`src/rtl/k_counter.sv`:
```
// k_counter: DPLL loop filter with independent modulo-2^k up/down counters and quiet-window lock detect
module k_counter #(
  parameter int MAX_K       = 16,
  parameter int LOCK_WINDOW = 256
) (
  input  logic       clk,
  input  logic       reset,
  input  logic       enable,
  input  logic       dnUp,
  input  logic [4:0] kSel,
  output logic       carry,
  output logic       borrow,
  output logic       locked
);
  localparam int QW = $clog2(LOCK_WINDOW + 1);
  localparam logic [QW-1:0] LW = QW'(LOCK_WINDOW);
  logic [MAX_K-1:0] up_cnt, dn_cnt, up_nx, dn_nx, m1;
  logic [4:0] k_q, k_eff;
  logic [QW-1:0] quiet, quiet_nx;
  logic chg, up_ev, dn_ev, carry_nx, borrow_nx;
  always_comb begin
    k_eff = kSel < 5'd3 ? 5'd3 : kSel > 5'(MAX_K) ? 5'(MAX_K) : kSel;
    chg = k_eff != k_q;
    m1 = (MAX_K'(1) << k_q) - MAX_K'(1);
    up_ev = !chg && enable && !dnUp;
    dn_ev = !chg && enable && dnUp;
    carry_nx = up_ev && up_cnt == m1;
    borrow_nx = dn_ev && dn_cnt == m1;
    up_nx = chg || carry_nx ? '0 : up_ev ? up_cnt + MAX_K'(1) : up_cnt;
    dn_nx = chg || borrow_nx ? '0 : dn_ev ? dn_cnt + MAX_K'(1) : dn_cnt;
    quiet_nx = chg || carry_nx || borrow_nx ? '0 : quiet == LW ? quiet : quiet + QW'(1);
  end
  always_ff @(posedge clk or negedge reset) begin
    if (!reset) begin
      up_cnt <= '0;
      dn_cnt <= '0;
      k_q    <= 5'd3;
      quiet  <= '0;
      carry  <= 1'b0;
      borrow <= 1'b0;
    end else begin
      up_cnt <= up_nx;
      dn_cnt <= dn_nx;
      k_q    <= k_eff;
      quiet  <= quiet_nx;
      carry  <= carry_nx;
      borrow <= borrow_nx;
    end
  end
  assign locked = quiet == LW;
endmodule

```
`config.mk`:
```
export PLATFORM = asap7
export DESIGN_NAME = k_counter
export DESIGN_NICKNAME = d
export VERILOG_FILES = /design/src/rtl/k_counter.sv
export SDC_FILE = /design/constraint.sdc
export NUM_CORES = 1
export LEC_CHECK = 0
export BUFFER_PORTS_ARGS = -buffer_cell BUFx4_ASAP7_75t_R
export CAP_MARGIN = 0
export CORE_UTILIZATION = 55
export CORNER = WC
export DETAILED_ROUTE_END_ITERATION = 10
export GPL_TIMING_DRIVEN = 1
export PLACE_DENSITY = 0.77
export REMOVE_ABC_BUFFERS = 1
export SETUP_SLACK_MARGIN = 30.0
export SYNTH_ARGS = -nofsm -noshare
export SYNTH_HDL_FRONTEND = slang
export SYNTH_SLANG_ARGS = --single-unit
```
`constraint.sdc`:
```
# times in ps, capacitances in fF
create_clock -name clk -period 560 [get_ports clk]
set_input_delay 28 -clock clk [delete_from_list [all_inputs] [get_ports clk]]
set_output_delay 28 -clock clk [all_outputs]
set_load 10 [all_outputs]
```
`asap7_excerpts/config.mk`:
```
# From asap7/config.mk (excerpt)
# The design's config.mk overrides what is set with ?=.
export DONT_USE_CELLS          = *x1p*_ASAP7* *xp*_ASAP7*
export DONT_USE_CELLS          += SDF* ICG*
export PLACE_DENSITY ?= 0.60
export MIN_ROUTING_LAYER       ?= M2
export MIN_CLK_ROUTING_LAYER   ?= M4
export MAX_ROUTING_LAYER       ?= M7
```
`asap7_excerpts/tech.lef`:
```
# From asap7/lef/asap7_tech_1x_201209.lef (excerpt)
LAYER M2
  TYPE ROUTING ;
  DIRECTION HORIZONTAL ;
  WIDTH 0.018 ;
  PITCH 0.045 0.036 ;
END M2
LAYER M3
  TYPE ROUTING ;
  DIRECTION VERTICAL ;
  PITCH 0.036 ;
  WIDTH 0.018 ;
END M3
LAYER M4
  TYPE ROUTING ;
  DIRECTION HORIZONTAL ;
  PITCH 0.048 ;
  WIDTH 0.024 ;
END M4
LAYER M5
  TYPE ROUTING ;
  DIRECTION VERTICAL ;
  PITCH 0.048 ;
  WIDTH 0.024 ;
END M5
LAYER M6
  TYPE ROUTING ;
  DIRECTION HORIZONTAL ;
  PITCH 0.064 ;
  WIDTH 0.032 ;
END M6
LAYER M7
  TYPE ROUTING ;
  DIRECTION VERTICAL ;
  PITCH 0.064 ;
  WIDTH 0.032 ;
  TYPE ROUTING ;
  DIRECTION VERTICAL ;
END M7
# From asap7/lef/asap7sc7p5t_28_R_1x_220121a.lef (excerpt)
SITE asap7sc7p5t
  CLASS CORE ;
  SIZE 0.054 BY 0.270 ;
END asap7sc7p5t
```
`asap7_excerpts/setRC.tcl`:
```
# From asap7/setRC.tcl (excerpt)
# Resistance in kohm and capacitance in fF, per um of wire. Final timing uses extracted values instead.
set_layer_rc -layer M2 -resistance 4.62311E-02 -capacitance 1.84542E-01
set_layer_rc -layer M3 -resistance 3.63251E-02 -capacitance 1.53955E-01
set_layer_rc -layer M4 -resistance 2.03083E-02 -capacitance 1.89434E-01
set_layer_rc -layer M5 -resistance 1.93005E-02 -capacitance 1.71593E-01
set_layer_rc -layer M6 -resistance 1.18619E-02 -capacitance 1.76146E-01
set_layer_rc -layer M7 -resistance 1.25311E-02 -capacitance 1.47030E-01
set_wire_rc -signal -resistance 3.23151E-02 -capacitance 1.73323E-01
set_wire_rc -clock -resistance 5.13971E-02 -capacitance 1.44549E-01
```
`asap7_excerpts/cells.lib`:
```
/* Parts of the Liberty data used for synthesis and timing (excerpt, values as in the source). It
   holds, for a selection of cell families, the type with the most total area after synthesis of the
   first run. Some cells of the worst setup path after layout of the first run are included. Some of
   that path's arcs have their delay table, with only the index points near the path's slews and
   loads. The other tables are samples, cut to their first index points. Units and nominal
   conditions, the same in each file, are given once. Other cells, attributes and tables are
   omitted. */
/* asap7/lib/NLDM/asap7sc7p5t_INVBUF_RVT_SS_nldm_220122.lib.gz */
library (asap7sc7p5t_INVBUF_RVT_SS_nldm_211120) {
  delay_model : table_lookup;
  capacitive_load_unit (1,ff);
  leakage_power_unit : "1pW";
  time_unit : "1ps";
  voltage_unit : "1V";
  nom_temperature : 100;
  nom_voltage : 0.63;
  operating_conditions (PVT_0P63V_100C) {
    process : 1;
    temperature : 100;
    voltage : 0.63;
  }
  lu_table_template (delay_template_7x7_x1) {
    variable_1 : input_net_transition;
    variable_2 : total_output_net_capacitance;
  }
  cell (BUFx3_ASAP7_75t_R) {
    area : 0.08748;
    pin (Y) {
      direction : output;
      function : "A";
      max_capacitance : 92.16;
      timing () {
        related_pin : "A";
        timing_sense : positive_unate;
        timing_type : combinational;
        cell_rise (delay_template_7x7_x1) {
          index_1 ("40, 80");
          index_2 ("2.88, 5.76, 11.52");
          values ( \
            "37.6256, 44.2903, 56.9299", \
            "47.4832, 54.324, 67.0602" \
          );
        }
      }
    }
    pin (A) {
      direction : input;
      capacitance : 0.587707;
      rise_capacitance : 0.587656;
      fall_capacitance : 0.587707;
    }
  }
  cell (INVx2_ASAP7_75t_R) {
    area : 0.05832;
    pin (Y) {
      direction : output;
      function : "!A";
      max_capacitance : 92.16;
      timing () {
        related_pin : "A";
        timing_sense : negative_unate;
        timing_type : combinational;
        cell_rise (delay_template_7x7_x1) {
          index_1 ("10, 20, 40");
          index_2 ("1.44, 2.88, 5.76");
          values ( \
            "10.9434, 15.7006, 24.985", \
            "14.43, 19.3887, 28.6687", \
            "19.1038, 26.0429, 36.1645" \
          );
        }
      }
    }
    pin (A) {
      direction : input;
      capacitance : 1.10936;
      rise_capacitance : 1.10936;
      fall_capacitance : 1.10765;
    }
  }
}
/* asap7/lib/NLDM/asap7sc7p5t_OA_RVT_SS_nldm_211120.lib.gz */
library (asap7sc7p5t_OA_RVT_SS_nldm_211120) {
  cell (OAI21x1_ASAP7_75t_R) {
    area : 0.11664;
    leakage_power () {
      value : 1909.21;
    }
    pin (Y) {
      direction : output;
      function : "(!A1 * !A2) + (!B)";
      max_capacitance : 46.08;
    }
    pin (A1) {
      direction : input;
      capacitance : 1.02824;
      rise_capacitance : 1.02824;
      fall_capacitance : 1.01848;
    }
    pin (A2) {
      direction : input;
      capacitance : 0.874367;
      rise_capacitance : 0.874367;
      fall_capacitance : 0.872499;
    }
    pin (B) {
      direction : input;
      capacitance : 1.16756;
      rise_capacitance : 1.16664;
      fall_capacitance : 1.16756;
    }
  }
}
/* asap7/lib/NLDM/asap7sc7p5t_SEQ_RVT_SS_nldm_220123.lib */
library (asap7sc7p5t_SEQ_RVT_SS_nldm_220123) {
  lu_table_template (delay_template_7x7) {
    variable_1 : input_net_transition;
    variable_2 : total_output_net_capacitance;
  }
  power_lut_template (passive_power_template_7x1) {
    variable_1 : input_transition_time;
  }
  cell (DFFASRHQNx1_ASAP7_75t_R) {
    area : 0.37908;
    leakage_power () {
      value : 4004.39;
    }
    pin (QN) {
      direction : output;
      function : "IQN";
      max_capacitance : 46.08;
      timing () {
        related_pin : "CLK";
        timing_sense : non_unate;
        timing_type : rising_edge;
        cell_rise (delay_template_7x7) {
          index_1 ("40, 80");
          index_2 ("1.44, 2.88, 5.76");
          values ( \
            "96.0466, 109.524, 131.846", \
            "106.946, 120.426, 142.748" \
          );
        }
      }
    }
    pin (CLK) {
      direction : input;
      capacitance : 0.433982;
      rise_capacitance : 0.433982;
      fall_capacitance : 0.433396;
      internal_power () {
        when : "(!D * !RESETN * !SETN * !QN)";
        rise_power (passive_power_template_7x1) {
          index_1 ("5, 10");
          values ( \
            "0.212268, 0.210696" \
          );
        }
      }
    }
    pin (D) {
      direction : input;
      capacitance : 0.527811;
      rise_capacitance : 0.527811;
      fall_capacitance : 0.521693;
    }
    pin (RESETN) {
      direction : input;
      capacitance : 0.704025;
      rise_capacitance : 0.704025;
      fall_capacitance : 0.701066;
    }
    pin (SETN) {
      direction : input;
      capacitance : 1.02641;
      rise_capacitance : 1.02641;
      fall_capacitance : 1.0259;
    }
    ff (IQN,IQNN) {
      clear : "!SETN";
      clocked_on : "CLK";
      next_state : "!D";
      preset : "!RESETN";
    }
  }
}
/* asap7/lib/NLDM/asap7sc7p5t_SIMPLE_RVT_SS_nldm_211120.lib.gz */
library (asap7sc7p5t_SIMPLE_RVT_SS_nldm_211120) {
  lu_table_template (delay_template_7x7_x1) {
    variable_1 : input_net_transition;
    variable_2 : total_output_net_capacitance;
  }
  power_lut_template (power_template_7x7_x1) {
    variable_1 : input_transition_time;
    variable_2 : total_output_net_capacitance;
  }
  cell (AND4x1_ASAP7_75t_R) {
    area : 0.10206;
    leakage_power () {
      value : 1383.4;
    }
    pin (Y) {
      direction : output;
      function : "(A * B * C * D)";
      max_capacitance : 46.08;
      internal_power () {
        related_pin : "D";
        rise_power (power_template_7x7_x1) {
          index_1 ("5, 10, 20");
          index_2 ("0.72, 1.44");
          values ( \
            "0.081929, 0.0841965", \
            "0.080081, 0.0821348", \
            "0.0773068, 0.0793927" \
          );
        }
      }
    }
    pin (A) {
      direction : input;
      capacitance : 0.553061;
      rise_capacitance : 0.552403;
      fall_capacitance : 0.553061;
    }
    pin (B) {
      direction : input;
      capacitance : 0.510941;
      rise_capacitance : 0.510941;
      fall_capacitance : 0.502132;
    }
    pin (C) {
      direction : input;
      capacitance : 0.507309;
      rise_capacitance : 0.507309;
      fall_capacitance : 0.496968;
    }
    pin (D) {
      direction : input;
      capacitance : 0.526481;
      rise_capacitance : 0.526481;
      fall_capacitance : 0.514802;
    }
  }
  cell (AND5x2_ASAP7_75t_R) {
    area : 0.2916;
    pin (Y) {
      direction : output;
      function : "(A * B * C * D * E)";
      max_capacitance : 368.64;
      timing () {
        related_pin : "C";
        timing_sense : positive_unate;
        timing_type : combinational;
        cell_rise (delay_template_7x7_x1) {
          index_1 ("20, 40");
          index_2 ("5.76, 11.52");
          values ( \
            "74.7982, 95.4919", \
            "79.0701, 99.7352" \
          );
        }
      }
    }
    pin (A) {
      direction : input;
      capacitance : 0.930814;
      rise_capacitance : 0.92823;
      fall_capacitance : 0.930814;
    }
    pin (B) {
      direction : input;
      capacitance : 0.885103;
      rise_capacitance : 0.885103;
      fall_capacitance : 0.854227;
    }
    pin (C) {
      direction : input;
      capacitance : 0.912315;
      rise_capacitance : 0.912315;
      fall_capacitance : 0.880803;
    }
    pin (D) {
      direction : input;
      capacitance : 0.881985;
      rise_capacitance : 0.881985;
      fall_capacitance : 0.84316;
    }
    pin (E) {
      direction : input;
      capacitance : 0.86807;
      rise_capacitance : 0.86807;
      fall_capacitance : 0.830195;
    }
  }
  cell (OR3x1_ASAP7_75t_R) {
    area : 0.08748;
    leakage_power () {
      value : 1201.74;
    }
    pin (Y) {
      direction : output;
      function : "(A) + (B) + (C)";
      max_capacitance : 46.08;
    }
    pin (A) {
      direction : input;
      capacitance : 0.549179;
      rise_capacitance : 0.549179;
      fall_capacitance : 0.548439;
    }
    pin (B) {
      direction : input;
      capacitance : 0.510903;
      rise_capacitance : 0.504309;
      fall_capacitance : 0.510903;
    }
    pin (C) {
      direction : input;
      capacitance : 0.511424;
      rise_capacitance : 0.50249;
      fall_capacitance : 0.511424;
    }
  }
  cell (OR5x1_ASAP7_75t_R) {
    area : 0.11664;
    pin (Y) {
      direction : output;
      function : "(A) + (B) + (C) + (D) + (E)";
      max_capacitance : 46.08;
      timing () {
        related_pin : "D";
        timing_sense : positive_unate;
        timing_type : combinational;
        cell_fall (delay_template_7x7_x1) {
          index_1 ("10, 20");
          index_2 ("0.72, 1.44");
          values ( \
            "70.6704, 77.7571", \
            "72.6214, 79.7066" \
          );
        }
      }
    }
    pin (A) {
      direction : input;
      capacitance : 0.483058;
      rise_capacitance : 0.483058;
      fall_capacitance : 0.480976;
    }
    pin (B) {
      direction : input;
      capacitance : 0.434739;
      rise_capacitance : 0.428503;
      fall_capacitance : 0.434739;
    }
    pin (C) {
      direction : input;
      capacitance : 0.433194;
      rise_capacitance : 0.425076;
      fall_capacitance : 0.433194;
    }
    pin (D) {
      direction : input;
      capacitance : 0.434474;
      rise_capacitance : 0.424912;
      fall_capacitance : 0.434474;
    }
    pin (E) {
      direction : input;
      capacitance : 0.47167;
      rise_capacitance : 0.461119;
      fall_capacitance : 0.47167;
    }
  }
  cell (XOR2x2_ASAP7_75t_R) {
    area : 0.16038;
    leakage_power () {
      value : 3291.53;
    }
    pin (Y) {
      direction : output;
      function : "(A * !B) + (!A * B)";
      max_capacitance : 92.16;
    }
    pin (A) {
      direction : input;
      capacitance : 0.847255;
      rise_capacitance : 0.783507;
      fall_capacitance : 0.847255;
    }
    pin (B) {
      direction : input;
      capacitance : 0.901156;
      rise_capacitance : 0.901156;
      fall_capacitance : 0.893152;
    }
  }
}
```
# The excerpt's cells in the synthesized netlist of the first run
# lib_cell count total_area_um2
set synth_cells_by_type {}
lappend synth_cells_by_type {DFFASRHQNx1 48 18.196}
lappend synth_cells_by_type {AND4x1 33 3.368}
lappend synth_cells_by_type {XOR2x2 17 2.726}
lappend synth_cells_by_type {OAI21x1 23 2.683}
lappend synth_cells_by_type {OR3x1 25 2.187}
lappend synth_cells_by_type {OR5x1 9 1.050}
lappend synth_cells_by_type {BUFx3 10 0.875}
lappend synth_cells_by_type {{types not in the excerpt (29)} 207 20.849}
lappend synth_cells_by_type {total 372 51.934}

# Slew, load and delay along the final worst setup path of the first run
# With extracted wires. A load is pins plus wire; the timer also models wire resistance, so a delay can differ from the table's value at that load.
dict set report layout_launch {
  path_type {register -> register}
  launch_clk_at_ps 85.8
}
# lib_cell pins edges wire_delay_in_ps in_slew_ps fanout load_cap_fF cell_delay_ps t_out_ps
set layout_path_arcs {}
lappend layout_path_arcs {DFFASRHQNx1 CLK->QN rise->rise 0.0 68.0 3 3.02 118.1 203.9}
lappend layout_path_arcs {BUFx3 A->Y rise->rise 0.4 64.8 5 4.80 48.1 252.4}
lappend layout_path_arcs {AND5x2 C->Y rise->rise 0.3 30.9 2 2.86 66.6 319.2}
lappend layout_path_arcs {XOR2x2 B->Y rise->fall 0.5 36.6 1 0.74 44.8 364.6}
lappend layout_path_arcs {AO21x1 B->Y fall->fall 0.1 17.1 1 0.50 32.8 397.4}
lappend layout_path_arcs {OR5x1 D->Y fall->fall 0.0 15.2 1 0.59 70.4 467.9}
lappend layout_path_arcs {OR5x1 E->Y fall->fall 0.0 24.1 3 2.76 91.5 559.5}
lappend layout_path_arcs {BUFx6f A->Y fall->fall 0.2 48.3 14 9.76 44.6 604.2}
lappend layout_path_arcs {INVx2 A->Y fall->rise 1.4 26.4 1 0.62 12.7 618.3}
dict set report layout_capture {
  arrival_time_ps 618.3
  required_time_ps 622.4
  slack_ps 4.0
}

==> results.yml, run 1 <==
sta:
  grt_setup_unrepaired: "true"
  slew_headroom_pct: 61.35
  fmax_ghz: 1.799
  slew_viol_final: 0
  period_minus_slack_ps: 556.0
  hold_violations: 0
  fin_skew_ps: 11.26
  tightest_slew_ps: 123.7
  fin_crit_sh_pct: 99.28
  final-setup-viol-count: 0
yosys:
  synth_area_um2: 51.93
  yosysWarningCount: 1
  synth_cells: 372
  synth_top_flop_cell: "DFFASRHQNx1"
  avgSynthCellArea_um2: 0.1396
  ys_async_sr_fraction_pct: 100.0
  synth_seq_cells: 48
  synth_seq_area_share_pct: 35.04
  ys_types: 36
floorplanning:
  core_area_um2: 91.34
  std_cell_rows: 35
  die_w_um: 11.72
  design.portCount: 12
  die_y_um: 11.72
  initial_core_util_pct: 56.86
  die_area_um2: 137.3
global_route:
  grt.overflow.total: 0
  grt_pass1_wl_um: 1581
  track_usage_pct: 8.785
  grt_max_degree: 47
  grt_pass1_vias: 3429
placed_design:
  placed_area_um2: 56.32
  place_congestion: 0.5690
  post-dp-hpwl_um: 711.8
  io_buffers: 11
final_layout:
  antenna_cells: 0
  multi_input_area_um2: 29.68
  nFillCells: 475
  fin_area_um2: 59.37
  seqCellArea_um2: 18.20
  drive_gt1_share_pct: 33.33
  nets: 461
  mostFrequentLayoutCells: "DFFASRHQNx1 (48), TIEHIx1 (48), BUFx2 (34)"
  syn_to_final_growth_pct: 14.32
outcome:
  outcome: "finished clean"
clock_network:
  clk-insertion-delay-late_ps: 86
  clk_pin_slew_ps: 68
  cts.path.max_buffers: 2
  cts.sinks: 48
  numCtsBuffers: 5
  cts_root_buf: "BUFx2"
  cts_tree: "built"
  h-tree-depth: 2
route:
  drcViolationCount: 0
  routedWlPerCell_um: 1.891
  vias: 3761
  vias_per_cell: 7.191
  routed_wl_um: 989
  drt-initial-drc-count: 102
  ant_nets: 0
  first_pass_iters: 4
power:
  cellPowerDensity_nw_per_um2: 1970
  p_total_mw: 0.1170
  ir_drop_v: 0.001069
  p_leak_nw: 644.5
critical_path:
  worstSetupPathType: "reg2reg"
  critPathLaunchType: "flip-flop"
  rr_startpoint: "k_q[3]"
  critPathArrivalTime_ps: 618
  startpoint: "k_q[3]"
  cp.required_ps: 622
  crit_fanout: 14
  worst_setup_path_end_kind: "flip-flop"
worst_hold_path:
  hold_class: "in2reg"
  min-delay-start: "kSel[0]"
flow_run:
  drv_cap: 0
-- worst max-delay path, cell delays in order (launching register included) --
cell and delay [ps]:
DFFASRHQNx1 118, BUFx3 48, AND5x2 67, XOR2x2 45
AO21x1 33, OR5x1 70, OR5x1 92, BUFx6f 45
INVx2 13
-- synthesized netlist by cell type, drive strengths merged (4+ instances only) --
| master | n | area [µm²] |
|---|---|---|
| AND3 | 13 | 1.137 |
| INV | 29 | 1.268 |
| NOR2 | 12 | 1.050 |
| OAI21 | 23 | 2.683 |
| AO22 | 4 | 0.5249 |
| AND5 | 4 | 0.4666 |
| OR4 | 17 | 1.735 |
| AND2 | 11 | 0.9623 |
| OR5 | 9 | 1.050 |
| AO21 | 8 | 0.6998 |
| AND4 | 33 | 3.368 |
| DFFASRHQN | 48 | 18.20 |
| OA21 | 11 | 1.123 |
| OA211 | 7 | 0.8165 |
| OR3 | 25 | 2.187 |
| NOR3 | 6 | 0.9623 |
| OR2 | 21 | 1.837 |
| XOR2 | 17 | 2.726 |
| NAND2 | 13 | 1.137 |
| XNOR2 | 14 | 2.260 |
| BUF | 30 | 2.931 |
-- power breakdown --
| group | internal, mW | switching (mW) | leakage, nW |
|---|---|---|---|
| logic | 0.0135 | 0.0163 | 545 |
| clock network | 0.0151 | 0.0253 | 11.0 |
| registers | 0.0450 | 0.00102 | 88.5 |
-- final cells by class --
class	instances	area share (%)
well taps	70	3.438
clock inverters	1	0.1228
multi-input cells	264	50.00
repair buffers	56	9.013
flip-flops and latches	48	30.65
clock buffers	7	1.081
inverters	29	2.161
tie cells	48	3.536
-- through the flow --
| step | util (%) | worst slack [ps] | hold WS (ps) | std cells | TNS (ps) |
|---|---|---|---|---|---|
| after CTS | 63.93 | 3.162 | 2.361 | 514 | 0 |
| after global placement | 61.66 | 17.13 | 52.20 | 490 | 0 |
| after detailed placement | 61.66 | 5.856 | 52.17 | 490 | 0 |
| after floorplan | - | -166.0 | -14.84 | 389 | -4580 |
| final | 65.00 | 4.011 | 7.600 | 523 | 0 |
| after global routing | 65.00 | -10.51 | 2.122 | 523 | -187.9 |
-- cell families (layout without fill, tap and decap cells) --
logic type                Yosys count  in the layout  synth area share, %
xor gates and xnor gates           31             31                9.601
buffers and inverters              59             93                8.085
AOI/OAI and AO/OA                  68             68                16.28
DFF                                48             48                35.04
other                               1             48              0.08422
and+or+nand+nor                   165            165                30.91
-- state kept, by name, indices dropped and copies added (netlist names) --
register,cells
up_cnt,16
dn_cnt,16
quiet,9
borrow,1
carry,1
k_q,5
-- repair_timing --
| action | in CTS | in global routing |
|---|---|---|
| hold buffers | 14 | 0 |
| pin swaps | 1 | 6 |
| endpoints found under the hold margin | 53 | 0 |
| gates cloned | 0 | 3 |
| setup buffers | 2 | 6 |
| endpoints found under the setup margin | 42 | 42 |
-- worst paths after layout --
| check | endpoint | slack (ps) | cells past startpoint |
|---|---|---|---|
| worst min-delay path | k_q[0] | 8 | 4 |
| max in group asynchronous | up_cnt[2] | 468 | 5 |
| min in group asynchronous | k_q[0] | 21 | 5 |
| worst max-delay path | borrow | 4 | 8 |
| worst min register to register | up_cnt[12] | 113 | 2 |
| worst max register to register | borrow | 4 | 8 |
-- per-layer routing --
layer / part of all wire [%] / routed length, µm / global-route usage [%] / vias up
M1: - / - / - / 1446
M2: 38 / 376 / 20.73 / 2097
M3: 52 / 515 / 18.54 / 206
M4: 8.5 / 84 / 1.881 / 12
M5: 1.2 / 12 / 1.430 / 0
M6: 0 / 0 / 0 / 0
M7: 0 / 0 / 0 / -
Power figures use the tool's default switching activity.
==> run 2, diff against run 1 <==
--- a/config.mk
+++ b/config.mk
@@ -7,11 +7,13 @@
 export LEC_CHECK = 0
 export BUFFER_PORTS_ARGS = -buffer_cell BUFx4_ASAP7_75t_R
 export CAP_MARGIN = 0
-export CORE_UTILIZATION = 55
+export CELL_PAD_IN_SITES_DETAIL_PLACEMENT = 1
+export CELL_PAD_IN_SITES_GLOBAL_PLACEMENT = 1
+export CORE_UTILIZATION = 46
 export CORNER = WC
 export DETAILED_ROUTE_END_ITERATION = 10
 export GPL_TIMING_DRIVEN = 1
-export PLACE_DENSITY = 0.77
+export PLACE_DENSITY = 0.78
 export REMOVE_ABC_BUFFERS = 1
 export SETUP_SLACK_MARGIN = 30.0
 export SYNTH_ARGS = -nofsm -noshare
==> run 2 against run 1 <==
Net effect:
- the flow now finishes with violations (setup timing)
- core utilization fell by 11 points
- critical path depth did not move
- non-clock buffer count rose by 4
- register-to-register slack got worse by 11 ps
- sequential power barely moved
- clock skew rose by 0.77 ps
- combinational power rose by 3%
- clock power rose by 2%
- global-route usage fell by 0.16 points
- final cell count rose by 2.3%
- critical path type unchanged
- critical endpoint is now quiet[5]
- largest cell class unchanged
- highest routed layer unchanged
==> results.yml, run 2 (synthesis gave the netlist of run 1 again) <==
final_layout:
  nets: 465
  syn_to_final_growth_pct: 15.67
  finish.utilization_pct: 53.90
  drive_gt1_share_pct: 34.35
  mostFrequentLayoutCells: "DFFASRHQNx1 (48), TIEHIx1 (48), BUFx2 (34)"
  fin_cells: 535
  antenna_cells: 0
  reg_top3: "dn_cnt: 16 flops, up_cnt: 16 flops, quiet: 9 flops"
outcome:
  outcome: "finished, violations left"
  violations: "setup timing"
clock_network:
  h-tree-depth: 2
  cts.path.max_buffers: 2
  clk-insertion-delay-late_ps: 89
  cts_root_buf: "BUFx2"
  clk_pin_slew_ps: 74
  cts.sinks: 48
  numCtsBuffers: 5
  cts_tree: "built"
placed_design:
  place_inst: 498
  post-dp-hpwl_um: 792.8
  io_buffers: 11
  place_congestion: 0.5946
sta:
  tns_ps: -88.05
  final-setup-viol-count: 18
  fin_skew_ps: 12.03
  fin_ws_ps: -6.816
  hold_violations: 0
  period_minus_slack_ps: 566.8
  tightest_slew_ps: 133.5
  slew_headroom_pct: 58.27
  fmax_ghz: 1.764
  grt_setup_unrepaired: "true"
  fin_crit_sh_pct: 101.2
  slew_viol_final: 0
floorplanning:
  die_area_um2: 159.4
  core_area_um2: 111.5
  die_y_um: 12.63
  std_cell_rows: 39
  die_w_um: 12.63
  initial_core_util_pct: 46.60
  design.portCount: 12
critical_path:
  critPathLaunchType: "flip-flop"
  cp.required_ps: 650
  reg2regPathDepth: 8
  critPathArrivalTime_ps: 657
  rr_startpoint: "k_q[3]"
  worstSetupPathType: "reg2reg"
  crit_fanout: 12
  worst_setup_path_end_kind: "flip-flop"
  startpoint: "k_q[3]"
route:
  first_pass_iters: 4
  routed_wl_um: 1115
  ant_nets: 0
  drt-initial-drc-count: 85
  wl_m2_um: 449
  vias: 3851
  vias_per_cell: 7.198
  drcViolationCount: 0
  wl_m3_um: 578
  dr_wl_m4_um: 70
  routedWlPerCell_um: 2.084
global_route:
  grt_pass1_wl_um: 1796
  track_usage_pct: 8.627
  grt.overflow.total: 0
  grt_max_degree: 47
  grt_pass1_vias: 3629
power:
  cellPowerDensity_nw_per_um2: 1978
  p_total_mw: 0.1188
  ir_drop_v: 0.001206
  p_leak_nw: 649.0
worst_hold_path:
  hold_class: "in2async"
flow_run:
  drv_cap: 0
run 2: cell types whose count changed in the layout (fill, tap and decap cells not counted), sizes merged:
cell  before  now
BUF       63   66
INV       30   31
run 2: critical path, cell delays in order, from the launching register on:
cell,delay (ps)
DFFASRHQNx1,126
BUFx6f,43
OA211x2,66
AO21x1,36
OR4x1,62
OR4x1,57
OR5x1,91
BUFx3,51
AND4x1,33
run 2: power by group:
part	switching [mW]	total [mW]	internal [mW]
Combinational	0.0169	0.0313	0.0138
Sequential	0.000976	0.0461	0.0450
Clock	0.0268	0.0414	0.0146
Total	0.0447	0.119	0.0735
run 2: through the flow:
stage | hold slack (ps) | cell area (µm²) | setup slack (ps)
2_1_floorplan | -14.84 | 51.06 | -166.0
3_3_place_gp | 53.42 | 56.57 | 3.664
3_5_place_dp | 53.81 | 56.57 | -4.455
4_1_cts | 13.25 | 59.91 | -1.399
5_1_grt | 14.36 | 60.07 | -15.47
6_report | 15.80 | 60.07 | -6.816
run 2: routing by layer:
metal | global-route usage (%) | vias up | share of wire (%)
M5 | 1.937 | 0 | 1.5
M1 | - | 1452 | -
M6 | 0 | 0 | 0
M4 | 1.455 | 11 | 6.3
M7 | 0 | - | 0
M2 | 20.42 | 2232 | 40
M3 | 18.06 | 156 | 52
run 2: timing repair:
item,in CTS,in global routing
gates cloned,2,1
endpoints found under the hold margin,53,0
pin swaps,11,2
setup buffers,10,0
hold buffers,16,0
setup endpoints to repair,42,42
run 2: worst paths after layout:
check                             end  slack (ps)
setup reg to reg             quiet[5]          -7
hold reg to reg            up_cnt[12]         115
hold / removal                 k_q[0]          16
setup / recovery             quiet[5]          -7
min in group clk               k_q[0]          20
max in group asynchronous  up_cnt[10]         467
run 2: area by class of cell:
type | count | area [µm²]
fill | 803 | 51.38
multi-input combinational | 264 | 29.83
sequential | 48 | 18.20
timing repair buffer | 60 | 5.657
tap | 78 | 2.274
tie | 48 | 2.100
inverter | 29 | 1.283
clock buffer | 6 | 0.5686
clock inverter | 2 | 0.1604
==> run 3, diff against run 2 <==
--- a/config.mk
+++ b/config.mk
@@ -13,7 +13,7 @@
 export CORNER = WC
 export DETAILED_ROUTE_END_ITERATION = 10
 export GPL_TIMING_DRIVEN = 1
-export PLACE_DENSITY = 0.78
+export PLACE_DENSITY = 0.77
 export REMOVE_ABC_BUFFERS = 1
 export SETUP_SLACK_MARGIN = 30.0
 export SYNTH_ARGS = -nofsm -noshare
==> run 3 against run 2 <==
Net effect:
- the run now ends clean
- core utilization grew 0.18 points
- register-to-register slack better by 9 ps
- first-iteration DRC count grew 25%
- die area did not move
- largest power group unchanged
==> results.yml, run 3 (synthesis gave the netlist of run 1 again) <==
route:
  wl_m3_um: 599
  routedWlPerCell_um: 2.093
  wl_m2_um: 445
  vias_per_cell: 7.087
  ant_nets: 0
  dr_wl_m4_um: 73
  first_pass_iters: 4
  routed_wl_um: 1128
  vias: 3820
  drt-initial-drc-count: 106
  drcViolationCount: 0
sta:
  period_minus_slack_ps: 558.2
  fmax_ghz: 1.791
  slew_headroom_pct: 53.17
  final-setup-viol-count: 0
  timing.hold.ws_ps: 3.909
  hold_violations: 0
  tightest_slew_ps: 149.9
  fin_crit_sh_pct: 99.68
  fin_ws_ps: 1.806
  fin_skew_ps: 13.17
  slew_viol_final: 0
  grt_setup_unrepaired: "true"
final_layout:
  reg_top3: "dn_cnt: 16 flops, up_cnt: 16 flops, quiet: 9 flops"
  nFillCells: 786
  nets: 469
  drive_gt1_share_pct: 34.27
  fin_area_um2: 60.27
  mostFrequentLayoutCells: "DFFASRHQNx1 (48), TIEHIx1 (48), BUFx2 (36)"
  syn_to_final_growth_pct: 16.06
  antenna_cells: 0
  finish.utilization_pct: 54.08
clock_network:
  cts.path.max_buffers: 2
  cts.sinks: 48
  clk_pin_slew_ps: 74
  clk-insertion-delay-late_ps: 90
  h-tree-depth: 2
  cts_root_buf: "BUFx2"
  cts_tree: "built"
  numCtsBuffers: 5
floorplanning:
  die_area_um2: 159.4
  design.portCount: 12
  core_area_um2: 111.5
  die_w_um: 12.63
  std_cell_rows: 39
  initial_core_util_pct: 46.60
  die_y_um: 12.63
placed_design:
  place_congestion: 0.5507
  placed_area_um2: 57.05
  post-dp-hpwl_um: 815.7
  place_ws_ps: -7.280
  io_buffers: 11
critical_path:
  rr_startpoint: "k_q[3]"
  critPathLaunchType: "flip-flop"
  critical-path-top-delay-family: "simple AND/OR/NAND/NOR gates"
  worstSetupPathType: "reg2reg"
  slowest_delay_ps: 109
  startpoint: "k_q[3]"
  critPathArrivalTime_ps: 643
  cp.required_ps: 645
  crit_path_top_delay_cell: "DFFASRHQNx1"
  crit_fanout: 9
  crit_chain: "BUFx6f, BUFx3, XNOR2x1, OR4x1, OA211x2, OR4x1, OR4x2, BUFx6f, AND4x1"
  worst_setup_path_end_kind: "flip-flop"
  path_buf_inv: 3
power:
  combPwrFrac_pct: 26.5
  ir_drop_v: 0.0008697
  p_total_mw: 0.1186
  switching_power_mw: 0.04383
  p_leak_nw: 662.1
  pwr-share-clk_pct: 34.9
  power_frac_seq_pct: 38.7
  intPower_mw: 0.07410
  cellPowerDensity_nw_per_um2: 1968
  swShare_pct: 36.96
outcome:
  outcome: "finished clean"
flow_run:
  drv_cap: 0
global_route:
  track_usage_pct: 8.777
  grt_pass1_vias: 3687
  grt_max_degree: 47
  grt.overflow.total: 0
  grt_pass1_wl_um: 1841
worst_hold_path:
  hold_class: "in2async"
[run 3: cell types whose count changed in the layout (fill, tap and decap cells not counted), sizes merged]
cell,previous run,this run
BUF,66,71
INV,31,30
[run 3: through the flow]
stage               cells  setup TNS (ps)
floorplan             389           -4580
global placement      505          -10.64
detailed placement    505          -81.73
CTS                   539               0
global route          539          -148.5
finish                539               0
[run 3: path summary, 6_finish.rpt]
path,slack [ps],cells past startpoint,end
setup / recovery,2,9,up_cnt[6]
hold / removal,4,5,k_q[0]
setup reg to reg,2,9,up_cnt[6]
hold reg to reg,115,2,up_cnt[4]
max in group asynchronous,468,5,dn_cnt[13]
min in group clk,18,5,k_q[0]
[run 3: what timing repair did]
item	in CTS	in global routing
hold buffers	16	0
pin swaps	3	1
cloned	4	0
hold endpoints to repair	53	0
setup buffers	6	0
endpoints found under the setup margin	43	43
[run 3: routing by layer]
metal  up-vias  global-route usage [%]  part of all wire [%]
M2        2190                   20.31                    39
M1        1462                       -                     -
M7           -                       0                     0
M6           0                       0                     0
M5           0                   1.274                  0.80
M3         158                   19.04                    53
M4          10                   1.801                   6.5
[run 3: final cells by class]
class                           count  area, µm²  area share [%]
Clock buffer                        7     0.6415           1.064
Tie cell                           48      2.100           3.483
Inverter                           29      1.268           2.104
Sequential cell                    48      18.20           30.19
Tap cell                           78      2.274           3.774
Clock inverter                      1    0.07290          0.1209
Multi-Input combinational cell    264      29.64           49.18
Timing Repair Buffer               64      6.080           10.09
[run 3: power groups by stage]
stage | logic [mW] | registers [mW] | clock network [mW]
after floorplan | 0.0177 | 0.0493 | 0
after global placement | 0.0273 | 0.0479 | 0
after detailed placement | 0.0276 | 0.0479 | 0
after CTS | 0.0311 | 0.0459 | 0.0419
after global routing | 0.0328 | 0.0460 | 0.0445
final | 0.0314 | 0.0459 | 0.0413
[run 3: worst register-to-register path, stage delays in order, from the launching register on]
cell	delay (ps)
DFFASRHQNx1	109
BUFx6f	39
BUFx3	38
XNOR2x1	34
OR4x1	58
OA211x2	58
OR4x1	59
OR4x2	86
BUFx6f	44
AND4x1	28
